===== config.mk =====
export PLATFORM = ihp-sg13g2
export DESIGN_NAME = piso_shift_param
export DESIGN_NICKNAME = d
export VERILOG_FILES = /design/src/rtl/piso_shift_param.sv
export SDC_FILE = /design/constraint.sdc
export NUM_CORES = 1
export LEC_CHECK = 0
export BUFFER_PORTS_ARGS = -buffer_cell sg13g2_buf_2
export CORE_AREA = 20 20 83 86
export CTS_CLUSTER_SIZE = 4
export DETAILED_ROUTE_END_ITERATION = 6
export DIE_AREA = 0 0 103 106
export GPL_ROUTABILITY_DRIVEN = 1
export PLACE_DENSITY = 0.69
export SLEW_MARGIN = 20
export SYNTH_ARGS = -nofsm -noshare
export SYNTH_HDL_FRONTEND = slang
export SYNTH_SLANG_ARGS = --single-unit

===== constraint.sdc =====
create_clock -name clk -period 1.39 [get_ports clk]
set_clock_uncertainty 0.2 [all_clocks]
set_input_delay 0.417 -clock clk [delete_from_list [all_inputs] [get_ports clk]]
set_output_delay 0.417 -clock clk [all_outputs]
set_load 0.02 [all_outputs]

===== src/rtl/piso_shift_param.sv =====
// piso_shift_param
//   Parametrised parallel-in/serial-out shift register with a ready/valid
//   style load handshake. A WIDTH-bit word is captured on an accepted load
//   and emitted one bit per clock on q, MSB-first or LSB-first as selected
//   per word. A load accepted during the final cycle of a frame starts the
//   next frame with no idle gap.
//
//   Optional feature (macro PISO_PARITY_EN): an even-parity bit (XOR of the
//   captured word) is appended after every word in a PAR state. done/ready
//   then move to the PAR cycle.
//
// Parameters
//   WIDTH  data word width, 1..32
//   CNT_W  bit-counter width, derived from WIDTH
//
// Ports
//   clk        in   rising-edge clock
//   reset      in   asynchronous active-low reset
//   load       in   load request, accepted when ready=1 at the edge
//   din        in   parallel word, sampled on an accepted load
//   lsb_first  in   bit order of the loaded word (0 MSB first, 1 LSB first)
//   ready      out  a load is accepted at the next edge
//   q          out  serial data bit, 0 when q_valid=0
//   q_valid    out  q carries a live bit
//   done       out  high during the final serial bit of a frame
module piso_shift_param #(
    parameter  int unsigned WIDTH = 8,
    localparam int unsigned CNT_W = $clog2(WIDTH + 1)
) (
    input  logic             clk,
    input  logic             reset,
    input  logic             load,
    input  logic [WIDTH-1:0] din,
    input  logic             lsb_first,
    output logic             ready,
    output logic             q,
    output logic             q_valid,
    output logic             done
);

`ifdef PISO_PARITY_EN
    typedef enum logic [1:0] {
        IDLE,
        SHIFT,
        PAR
    } state_t;
`else
    typedef enum logic [1:0] {
        IDLE,
        SHIFT
    } state_t;
`endif

    state_t             state_q, state_d;
    logic [WIDTH-1:0]   sr_q,    sr_d;
    logic [CNT_W-1:0]   cnt_q,   cnt_d;
    logic               lsb_q,   lsb_d;
`ifdef PISO_PARITY_EN
    logic               par_q,   par_d;
`endif

    logic               last_bit;
    logic               accept;

    always_ff @(posedge clk or negedge reset) begin
        if (!reset) begin
            state_q <= IDLE;
            sr_q    <= '0;
            cnt_q   <= '0;
            lsb_q   <= 1'b0;
`ifdef PISO_PARITY_EN
            par_q   <= 1'b0;
`endif
        end else begin
            state_q <= state_d;
            sr_q    <= sr_d;
            cnt_q   <= cnt_d;
            lsb_q   <= lsb_d;
`ifdef PISO_PARITY_EN
            par_q   <= par_d;
`endif
        end
    end

    // Next-state logic. ready depends on registered state only, so accept
    // has no path to the serial outputs other than through the flops.
    always_comb begin
        state_d  = state_q;
        sr_d     = sr_q;
        cnt_d    = cnt_q;
        lsb_d    = lsb_q;
`ifdef PISO_PARITY_EN
        par_d    = par_q;
`endif
        last_bit = (state_q == SHIFT) && (cnt_q == '0);

`ifdef PISO_PARITY_EN
        ready    = (state_q == IDLE) || (state_q == PAR);
`else
        ready    = (state_q == IDLE) || last_bit;
`endif
        accept   = load && ready;

        case (state_q)
            IDLE: begin
                state_d = IDLE;
            end
            SHIFT: begin
                // Zero-fill shift in the latched direction.
                if (lsb_q) begin
                    sr_d = sr_q >> 1;
                end else begin
                    sr_d = sr_q << 1;
                end
                if (last_bit) begin
`ifdef PISO_PARITY_EN
                    state_d = PAR;
`else
                    state_d = IDLE;
`endif
                end else begin
                    cnt_d = cnt_q - 1'b1;
                end
            end
`ifdef PISO_PARITY_EN
            PAR: begin
                state_d = IDLE;
            end
`endif
            default: begin
                state_d = IDLE;
            end
        endcase

        // An accepted load overrides the end-of-frame transition, which
        // gives gap-free back-to-back frames.
        if (accept) begin
            state_d = SHIFT;
            sr_d    = din;
            lsb_d   = lsb_first;
            cnt_d   = CNT_W'(WIDTH - 1);
`ifdef PISO_PARITY_EN
            par_d   = ^din;
`endif
        end
    end

    // Output decode from registered state only.
    always_comb begin
        q       = 1'b0;
        q_valid = 1'b0;
        done    = 1'b0;
        case (state_q)
            SHIFT: begin
                q       = lsb_q ? sr_q[0] : sr_q[WIDTH-1];
                q_valid = 1'b1;
`ifndef PISO_PARITY_EN
                done    = last_bit;
`endif
            end
`ifdef PISO_PARITY_EN
            PAR: begin
                q       = par_q;
                q_valid = 1'b1;
                done    = 1'b1;
            end
`endif
            default: begin
                q       = 1'b0;
                q_valid = 1'b0;
                done    = 1'b0;
            end
        endcase
    end

endmodule


After elaboration in Yosys (flattened, before gate mapping)
Cells that the tools add are included.
{"block": "totals", "register_bits": 15, "in_bits": 12, "output_inout_bits": 4, "word_cells": 28}
{"block": "classes", "addsub": 1, "n_eq_ne": 3, "n_mux": 13, "reduce_logical": 7}
{"operator": "$mux W8", "n": 3}
{"operator": "$mux W4", "n": 3}
{"operator": "$mux W2", "n": 3}
{"operator": "$logic_not A4 Y1", "n": 1}
{"operator": "$mux W1", "n": 4}
{"operator": "$sub A4 B1 Y4 const B", "n": 1}
{"operator": "$ne A3 B3 Y1 const B", "n": 1}
{"operator": "$eq A2 B1 Y1 const B", "n": 1}
{"operator": "$logic_and A1 B1 Y1", "n": 2}
{"operator": "$logic_not A2 Y1", "n": 1}
{"operator": "$ne A2 B1 Y1 const B", "n": 1}
{"operator": "$reduce_and A2 Y1", "n": 1}
{"operator": "$reduce_bool A2 Y1", "n": 1}
{"operator": "$logic_or A1 B1 Y1", "n": 1}

Longest topological paths before layout
Gate-level depths: netlist (run 1).
{"block": "logic_depth", "depth_word": 6, "depth_mapped": 5}

Worst setup path after synthesis (run 1)
OpenSTA, ideal clock, no wires.
{"block": "synth_path", "path_kind": "flip-flop to output port", "from": "register state_q[0]", "to": "output port done", "t_arrival_ns": 0.669, "required_time_ns": 0.773, "slack_ns": 0.104, "path_stages_with_launch": 4, "n_path_buf": 2, "path_cell_list": "dfrbpq_1 buf_2 buf_1 and2_1"}
{"block": "synth_via", "elab_chain_cells": 3}
{"element": "from (decl)", "line_no": "54", "source": "state_t state_q, state_d;"}
{"element": "from (signal assigned)", "line_no": "75", "source": "state_q <= state_d;"}
{"element": "$eq A2 B1 Y1 *", "line_no": "95, 153"}
{"element": "$logic_and A1 B1 Y1", "line_no": "95", "source": "last_bit = (state_q == SHIFT) && (cnt_q == '0);"}
{"element": "$mux W1 *", "line_no": "153", "source": "case (state_q)"}
{"element": "to (decl)", "line_no": "38", "source": "output logic done"}
Mark *: on every way between the ends. The rest lies on a longest branch, timed or not.

Worst setup path in the final report (run 1)
{"block": "layout_path", "from": "register cnt_q[2]", "to": "output port done"}
{"block": "layout_via", "elab_chain_cells": 3}
{"element": "from (decl)", "line_no": "56", "source": "logic [CNT_W-1:0] cnt_q, cnt_d;"}
{"element": "from (signal assigned)", "line_no": "77", "source": "cnt_q <= cnt_d;"}
{"element": "$logic_not A4 Y1", "line_no": "95"}
{"element": "$logic_and A1 B1 Y1", "line_no": "95"}
{"element": "$mux W1", "line_no": "153"}
No other way between the ends.

==> impl_metrics.yaml, run 1 <==
power:
  sw_frac_of_total: 0.297
  p_clk_frac: 0.069
  power_w: 0.00174
  p_leak_nw: 134
  switching_power_w: 0.000518
  p_comb_frac: 0.418
  power_frac_seq: 0.512
  p_int_w: 0.00123
  power_density_nw_per_um2: 975
  vdd.ir_drop.worst_v: 0.00397
finish:
  final_cell_area_um2: 1790
  final_util: 0.474
  num_antenna_cells: 0
  area_delta_synth_final_pct: 16.1
  drive_above_1_share: 0.242
  fin_nets: 134
run:
  maxCapViolCount: 0
timing:
  slew-limit-headroom: 0.931
  tightest_slew_ps: 173
  setup_viol: 2
  setup_ws_ps: -9.73
  min_period_over_period: 1.01
  hold_viol: 0
  setup_tns_ps: -9.80
  rsz0062_at_grt: "true"
  min_period_ps: 1400
  drv_fanout: 0
  clock.fmax_mhz: 714
  drv_slew: 0
cts:
  cts.clk_slew.worst_paths_ps: 70
  insertion_delay_ps: 170
  root_buffer: "buf_2"
  cts_max_path_buffers: 2
  htreeDepth: 1
  cts_made_buffers: 3
  cts.sinks: 14
  cts_tree: "done"
floorplan:
  die_y_um: 106
  top_level_ports: 16
  tap_cells: 0
  num_rows: 16
  fp.dieW_um: 103
  initial_core_util: 0.408
  die-area_um2: 10900
  core_area_um2: 3770
synthesis:
  syn_avg_cell_area_um2: 16.2
  ys_top_cells_by_area: "dfrbpq_1 45%, mux2_1 11%, a221oi_1 8.5%, nand2b_1 4.7%, nor2_1 4.7%"
  yosysSeqAreaShare: 0.445
  synth_warnings: 1
  synth.net_count: 107
  synth_commonest_cells: "14 x dfrbpq_1, 10 x inv_1, 10 x nor2_1"
  synth_seq_cells: 14
  synth_top_area_share: 0.445
  yosysMostFrequentCell: "dfrbpq_1"
  yosys.area.top_type: "dfrbpq_1"
  synth_flop_cell: "dfrbpq_1"
  yosysUniqueCellTypes: 21
  synthesis.instances: 95
  syn_area_um2: 1540
placement:
  post-place-ws_ps: 134
  io_buffers: 15
  place_area_um2: 1690
  gp_congestion: 0.484
  dp_hpwl_mm: 2.20
global_routing:
  grt_pass1_vias: 779
  antenna_found_initial: 0
  track_usage: 0.0393
  overflow: 0
  grt_first_pass_wirelength_mm: 4.68
  grt_max_degree: 9
drt:
  via_per_inst: 5.96
  drtAntennaViolNets: 0
  wl_metal2_mm: 1.46
  drt_iter0_drc: 28
  via_count: 715
  metal4_length_um: 113
  first_pass_iters: 4
  wl_metal3_mm: 1.25
  wire_per_inst_um: 23.5
  wl_mm: 2.82
  drc_errors: 0
worst_setup_path:
  endpoint_kind: "primary output"
  start_kind: "flip-flop"
  worstPathMaxFanout: 3
  critPathMaxStageDelay_ps: 200
  cp_top_family: "simple AND/OR/NAND/NOR gates"
  path_buf_inv: 1
  path_class: "reg -> out"
  slowest_stage: "dfrbpq_2"
  path_cells: "nor4_2 > and2_2 > buf_8"
  worst_ep_required_time_ps: 770
  cp_data_arrival_time_ps: 780
run_status:
  violations: "setup timing"
  outcome: "complete, but fails checks"
hold_path:
  min_path_type: "reg -> reg"
## layout make-up
| type | count | area, µm² |
|---|---|---|
| Multi-Input combinational cell | 64 | 728 |
| Sequential cell | 14 | 693 |
| Inverter | 10 | 54.4 |
| Clock buffer | 3 | 27.2 |
| Timing Repair Buffer | 29 | 287 |
| Fill cell | 229 | 1980 |
## power by group through the flow
stage | combinational [W] | sequential, W | clock [W]
finish | 0.000729 | 0.000893 | 0.000121
floorplan | 0.000492 | 0.000877 | 0
global placement | 0.000624 | 0.000907 | 0
global route | 0.000812 | 0.000910 | 0.000141
detailed placement | 0.000636 | 0.000909 | 0
CTS | 0.000711 | 0.000891 | 0.000128
## cells by family after synthesis
kind of cell	synth area share
AOI/OAI and AO/OA	0.183
xor gates and xnor gates	0.00942
buffers and inverters	0.0836
DFF	0.445
muxes	0.106
and+or+nand+nor	0.173
## registers in the layout, summed over array words and instances (netlist names)
signal and flops:
cnt_q 4, sr_q 8, lsb_q 1, state_q 1
## worst register-to-register path, stage delays in order, from the launching register on
cell	delay, ps
dfrbpq_2	200
nor4_2	170
buf_1	110
buf_1	110
and2_1	220
a221oi_1	120
## cells in the final DEF (no fill, tap or decap)
cell type,synthesis,layout
nor4_2,1,1
a21oi_1,2,2
xor2_1,1,1
a21oi_2,1,1
and2_2,0,1
buf_2,4,18
nand2b_2,1,1
buf_8,1,3
mux2_1,9,9
nand2b_1,8,8
a221oi_1,9,9
inv_1,10,10
and2_1,3,2
nor2b_1,2,2
nor2_1,10,10
a21o_1,1,1
buf_1,2,11
dfrbpq_1,14,10
nand2_1,3,3
o21ai_1,8,8
dfrbpq_2,0,4
a22oi_1,3,3
nor3_1,2,2
## layer usage
metal | GRT usage | up-vias | share of wire
Metal3 | 0.0606 | 15 | 0.44
Metal5 | 0 | - | 0.0025
Metal1 | - | 393 | -
Metal2 | 0.103 | 305 | 0.52
Metal4 | 0 | 2 | 0.040
## worst paths after layout
kind / start / to / slack (ps) / cells past startpoint
min reg2reg: cnt_q[3] / cnt_q[3] / 130 / 1
max reg2reg: cnt_q[2] / sr_q[2] / 130 / 5
max: cnt_q[2] / done / -10 / 3
max in group asynchronous: reset / cnt_q[3] / 510 / 2
min in group asynchronous: reset / sr_q[3] / 270 / 1
min: cnt_q[3] / cnt_q[3] / 130 / 1
## stage by stage
step,cells,hold slack (ps)
2_1_floorplan,95,85.4
3_5_place_dp,113,109
3_3_place_gp,113,104
6_report,120,127
4_1_cts,120,130
5_1_grt,120,139
## what timing repair did
item / 4_1_cts / 5_1_grt
resized for setup: 4 / 3
pin swaps: 2 / 2
endpoints found under the setup margin: 2 / 3
hold buffers: 0 / 0
setup buffers: 4 / 0
No activity file was read; power rests on OpenSTA's default activity.
==> inputs of run 2 (changes only) <==
==> constraint.sdc (replaced) <==
create_clock -name clk -period 1.39 [get_ports clk]
set_clock_uncertainty 0.2 [all_clocks]
set_input_delay 0.278 -clock clk [delete_from_list [all_inputs] [get_ports clk]]
set_output_delay 0.278 -clock clk [all_outputs]
set_load 0.02 [all_outputs]
==> run 2 against run 1 <==
Effect of this change:
- final cell count decreased by 3.3%
- via count decreased by 0.98%
- the run now ends clean
- sequential power increased by 2%
- largest cell class unchanged
==> impl_metrics.yaml, run 2 (synthesis gave the netlist of run 1 again) <==
run_status:
  outcome: "complete, no violations"
cts:
  ctsHoldBuffers: 0
  cts_max_path_buffers: 2
  htreeDepth: 1
  root_buffer: "buf_2"
  cts.sinks: 14
  insertion_delay_ps: 170
  cts.clk_slew.worst_paths_ps: 80
  cts_tree: "done"
  cts_made_buffers: 3
timing:
  setup_viol: 0
  fin_hold_ws_ps: 76.6
  min_period_ps: 1330
  min_period_over_period: 0.957
  slew-limit-headroom: 0.929
  clock.fmax_mhz: 752
  hold_viol: 0
  drv_slew: 0
  drv_fanout: 0
  setup_tns_ps: 0
  tightest_slew_ps: 177
worst_setup_path:
  r2r-end: "sr_q[5]"
  rr_startpoint: "cnt_q[3]"
  critPathCapture: "ready"
  worst_ep_required_time_ps: 910
  worstPathMaxFanout: 4
  r2r_cells: 4
  r2r_setup_slack_ps: 170
  start_kind: "flip-flop"
  path_class: "reg -> out"
  crit_path_start: "cnt_q[3]"
  cp_data_arrival_time_ps: 850
  endpoint_kind: "primary output"
floorplan:
  initial_core_util: 0.408
  fp.dieW_um: 103
  die-area_um2: 10900
  num_rows: 16
  tap_cells: 0
  die_y_um: 106
  top_level_ports: 16
  core_area_um2: 3770
power:
  power_frac_seq: 0.552
  p_comb_frac: 0.376
  sw_frac_of_total: 0.303
  p_clk_frac: 0.072
  p_int_w: 0.00115
  switching_power_w: 0.000501
  power_density_nw_per_um2: 968
  p_leak_nw: 135
  vdd.ir_drop.worst_v: 0.00715
global_routing:
  overflow: 0
  grt_pass1_vias: 755
  grt_max_degree: 9
  grt_first_pass_wirelength_mm: 4.56
  antenna_found_initial: 0
  track_usage: 0.0381
finish:
  drive_above_1_share: 0.216
  largest_reg_flops: 8
  num_antenna_cells: 0
  top_regs: "sr_q x8, cnt_q x4"
  mostFrequentLayoutCells: "20 x buf_2, 12 x dfrbpq_1, 10 x inv_1, 10 x nor2_1"
  largest-register: "sr_q"
  n_fill_cell: 237
  final_cell_area_um2: 1710
  fin_nets: 130
  layout_commonest_cell: "buf_2"
  instances_no_fill: 116
  final_util: 0.453
  area_delta_synth_final_pct: 11.0
drt:
  wl_mm: 2.77
  via_per_inst: 6.10
  wire_per_inst_um: 23.9
  first_pass_iters: 3
  wl_metal3_mm: 1.27
  via_count: 708
  metal4_length_um: 40
  wl_metal2_mm: 1.47
  drc_errors: 0
  drt_iter0_drc: 83
  drtAntennaViolNets: 0
run:
  maxCapViolCount: 0
placement:
  io_buffers: 15
  gp_congestion: 0.482
  dp_hpwl_mm: 2.16
  place_area_um2: 1670
  place_inst: 112
hold_path:
  min_path_type: "in -> reg"
## run 2: changes by cell type in the layout (fill, tap and decap cells not counted), sizes merged
cell and delta:
buf -4
## run 2: worst min-delay path by stage
stage | from | to | depth (start not counted)
floorplan | cnt_q[3] | cnt_q[3] | 1
global placement | cnt_q[3] | cnt_q[3] | 1
detailed placement | cnt_q[3] | cnt_q[3] | 1
CTS | din[2] | sr_q[2] | 3
global route | din[2] | sr_q[2] | 3
finish | din[2] | sr_q[2] | 3
## run 2: routing by layer
layer   share of wire  global-route usage  vias up
Metal3           0.46              0.0599        5
Metal1              -                   -      383
Metal5              0                   0        -
Metal2           0.53              0.0979      320
Metal4          0.014                   0        0
## run 2: final cells by class
cell class                      count  area (µm²)  share of cell area
Timing Repair Buffer               25         212               0.124
Multi-Input combinational cell     64         726               0.425
Inverter                           10        54.4              0.0318
Clock buffer                        3        27.2              0.0159
Sequential cell                    14         689               0.403
## run 2: what timing repair did
item / 4_1_cts / 5_1_grt
resized for setup: 0 / 2
endpoints found under the setup margin: 0 / 2
setup buffers: 0 / 1
## run 2: power by group through the flow
stage               combinational (W)  clock (W)  sequential [W]
finish                       0.000622   0.000119        0.000913
global route                 0.000688   0.000138        0.000936
CTS                          0.000619   0.000127        0.000906
detailed placement           0.000615          0        0.000917
global placement             0.000604          0        0.000910
floorplan                    0.000492          0        0.000877
## run 2: stage by stage
step / setup WS (ps) / power, W
after global routing: -20.7 / 0.00176
after global placement: 187 / 0.00151
final: 59.4 / 0.00165
after floorplan: 243 / 0.00137
after detailed placement: 145 / 0.00153
after CTS: 9.91 / 0.00165
## run 2: critical path, cell delays in order (launching register included)
cell,delay (ps)
dfrbpq_1,220
nor4_2,200
nand2b_2,160
buf_2,100
==> inputs of run 3 (changes only) <==
--- a/config.mk
+++ b/config.mk
@@ -12,5 +12,5 @@
 export DIE_AREA = 0 0 103 106
 export GPL_ROUTABILITY_DRIVEN = 1
-export PLACE_DENSITY = 0.69
+export PLACE_DENSITY = 0.71
 export SLEW_MARGIN = 20
 export SYNTH_ARGS = -nofsm -noshare
==> constraint.sdc (replaced) <==
create_clock -name clk -period 1.15 [get_ports clk]
set_clock_uncertainty 0.2 [all_clocks]
set_input_delay 0.23 -clock clk [delete_from_list [all_inputs] [get_ports clk]]
set_output_delay 0.23 -clock clk [all_outputs]
set_load 0.05 [all_outputs]
==> run 3 against run 2 <==
Effect of this change:
- the run now ends with setup timing unresolved
- clock power grew 36%
- via count grew 6.4%
- clock-buffer cell count grew 1
- critical path depth is the same
- worst hold slack lost 56 ps
- utilization grew 3.8 points
- combinational power grew 72%
- largest cell class unchanged
==> impl_metrics.yaml, run 3 (synthesis gave the netlist of run 1 again) <==
drt:
  via_count: 753
  drc_errors: 0
  first_pass_iters: 4
  drt_iter0_drc: 65
  via_per_inst: 6.07
  drtAntennaViolNets: 0
  wl_mm: 3.16
  wire_per_inst_um: 25.5
floorplan:
  die-area_um2: 10900
  tap_cells: 0
  die_y_um: 106
  initial_core_util: 0.408
  num_rows: 16
  top_level_ports: 16
  core_area_um2: 3770
  fp.dieW_um: 103
finish:
  final_util: 0.491
  n_fill_cell: 234
  largest_reg_flops: 8
  largest-register: "sr_q"
  num_antenna_cells: 0
  area_delta_synth_final_pct: 20.3
  layout_commonest_cell: "buf_2"
  fin_nets: 137
  top_regs: "sr_q x8, cnt_q x4"
  mostFrequentLayoutCells: "17 x buf_2, 12 x buf_1, 11 x dfrbpq_1"
  drive_above_1_share: 0.274
power:
  power_w: 0.00230
  vdd.ir_drop.worst_v: 0.00780
  p_leak_nw: 129
  power_density_nw_per_um2: 1240
cts:
  cts_tree: "done"
  root_buffer: "buf_2"
  cts_made_buffers: 3
  insertion_delay_ps: 180
  cts.clk_slew.worst_paths_ps: 90
  ctsHoldBuffers: 0
  cts_max_path_buffers: 2
  cts.sinks: 14
  htreeDepth: 1
timing:
  clock.fmax_mhz: 810
  min_period_over_period: 1.07
  rsz0062_at_grt: "true"
  min_period_ps: 1230
  hold_viol: 0
  tightest_slew_ps: 164
  slew-limit-headroom: 0.935
  setup_viol: 3
  drv_slew: 0
  setup_ws_ps: -84.3
  drv_fanout: 0
run:
  maxCapViolCount: 0
global_routing:
  metal2_usage: 0.120
  grt_most_used_layer: "Metal2"
  grt_first_pass_wirelength_mm: 5.04
  antenna_found_initial: 0
  grt_max_degree: 9
  grt_pass1_vias: 806
  overflow: 0
  track_usage: 0.0419
  use_metal3: 0.0573
  use_metal4: 0
run_status:
  violations: "setup timing"
  outcome: "complete, but fails checks"
worst_setup_path:
  start_kind: "flip-flop"
  path_class: "reg -> out"
  worst_ep_required_time_ps: 720
  endpoint_kind: "primary output"
  cp_data_arrival_time_ps: 800
  worstPathMaxFanout: 3
hold_path:
  min_path_type: "in -> reg"
placement:
  gp_congestion: 0.473
  dp_hpwl_mm: 2.33
  io_buffers: 15
run 3: cell types whose count changed in the layout (fill, tap and decap cells not counted), sizes merged:
cell	change
buf	+8
run 3: worst max-delay path, stage by stage (launching register included):
cell      delay [ps]
dfrbpq_1         200
nor4_2           180
and2_2           160
buf_8             90
run 3: final timing paths:
| kind | slack (ps) | start | depth (start not counted) | endpoint |
|---|---|---|---|---|
| worst max register to register | -10 | cnt_q[2] | 4 | sr_q[4] |
| max in group asynchronous | 460 | reset | 2 | state_q[0] |
| worst min-delay path | 20 | din[5] | 3 | sr_q[5] |
| min in group asynchronous | 110 | reset | 1 | sr_q[6] |
| worst max-delay path | -80 | cnt_q[2] | 3 | done |
| worst min register to register | 150 | state_q[0] | 1 | cnt_q[0] |
run 3: layout make-up:
type | instances | area [µm²] | share of cell area
multi-input combinational | 64 | 735 | 0.397
sequential | 14 | 691 | 0.373
timing repair buffer | 32 | 336 | 0.181
inverter | 10 | 56.2 | 0.0304
clock buffer | 4 | 34.5 | 0.0186
run 3: timing repair:
action                                  CTS  global route
gates resized for setup                  11             2
gates cloned                              0             0
endpoints found under the setup margin   11            12
setup buffers                             3             3
pin swaps                                 3             3
run 3: layer usage:
layer | part of all wire | wire length [µm]
Metal5 | 0 | 0
Metal4 | 0.034 | 107
Metal3 | 0.40 | 1260
Metal2 | 0.57 | 1790
run 3: metrics by stage:
stage | cell area [µm²] | setup WS (ps) | TNS (ps) | hold WS (ps) | std cells
6_report | 1850 | -84.3 | -170 | 20.5 | 124
5_1_grt | 1850 | -138 | -772 | 17.3 | 124
2_1_floorplan | 1550 | 19.5 | 0 | 85.4 | 95
3_3_place_gp | 1730 | 32.6 | 0 | 115 | 115
4_1_cts | 1830 | -63.8 | -372 | 18.5 | 122
3_5_place_dp | 1730 | -7.66 | -7.66 | 114 | 115
run 3: report_power, final:
part | switching, W | total [W] | internal (W)
clock network | 0.0000996 | 0.000162 | 0.0000623
logic | 0.000548 | 0.00107 | 0.000518
registers | 0.000110 | 0.00107 | 0.000959
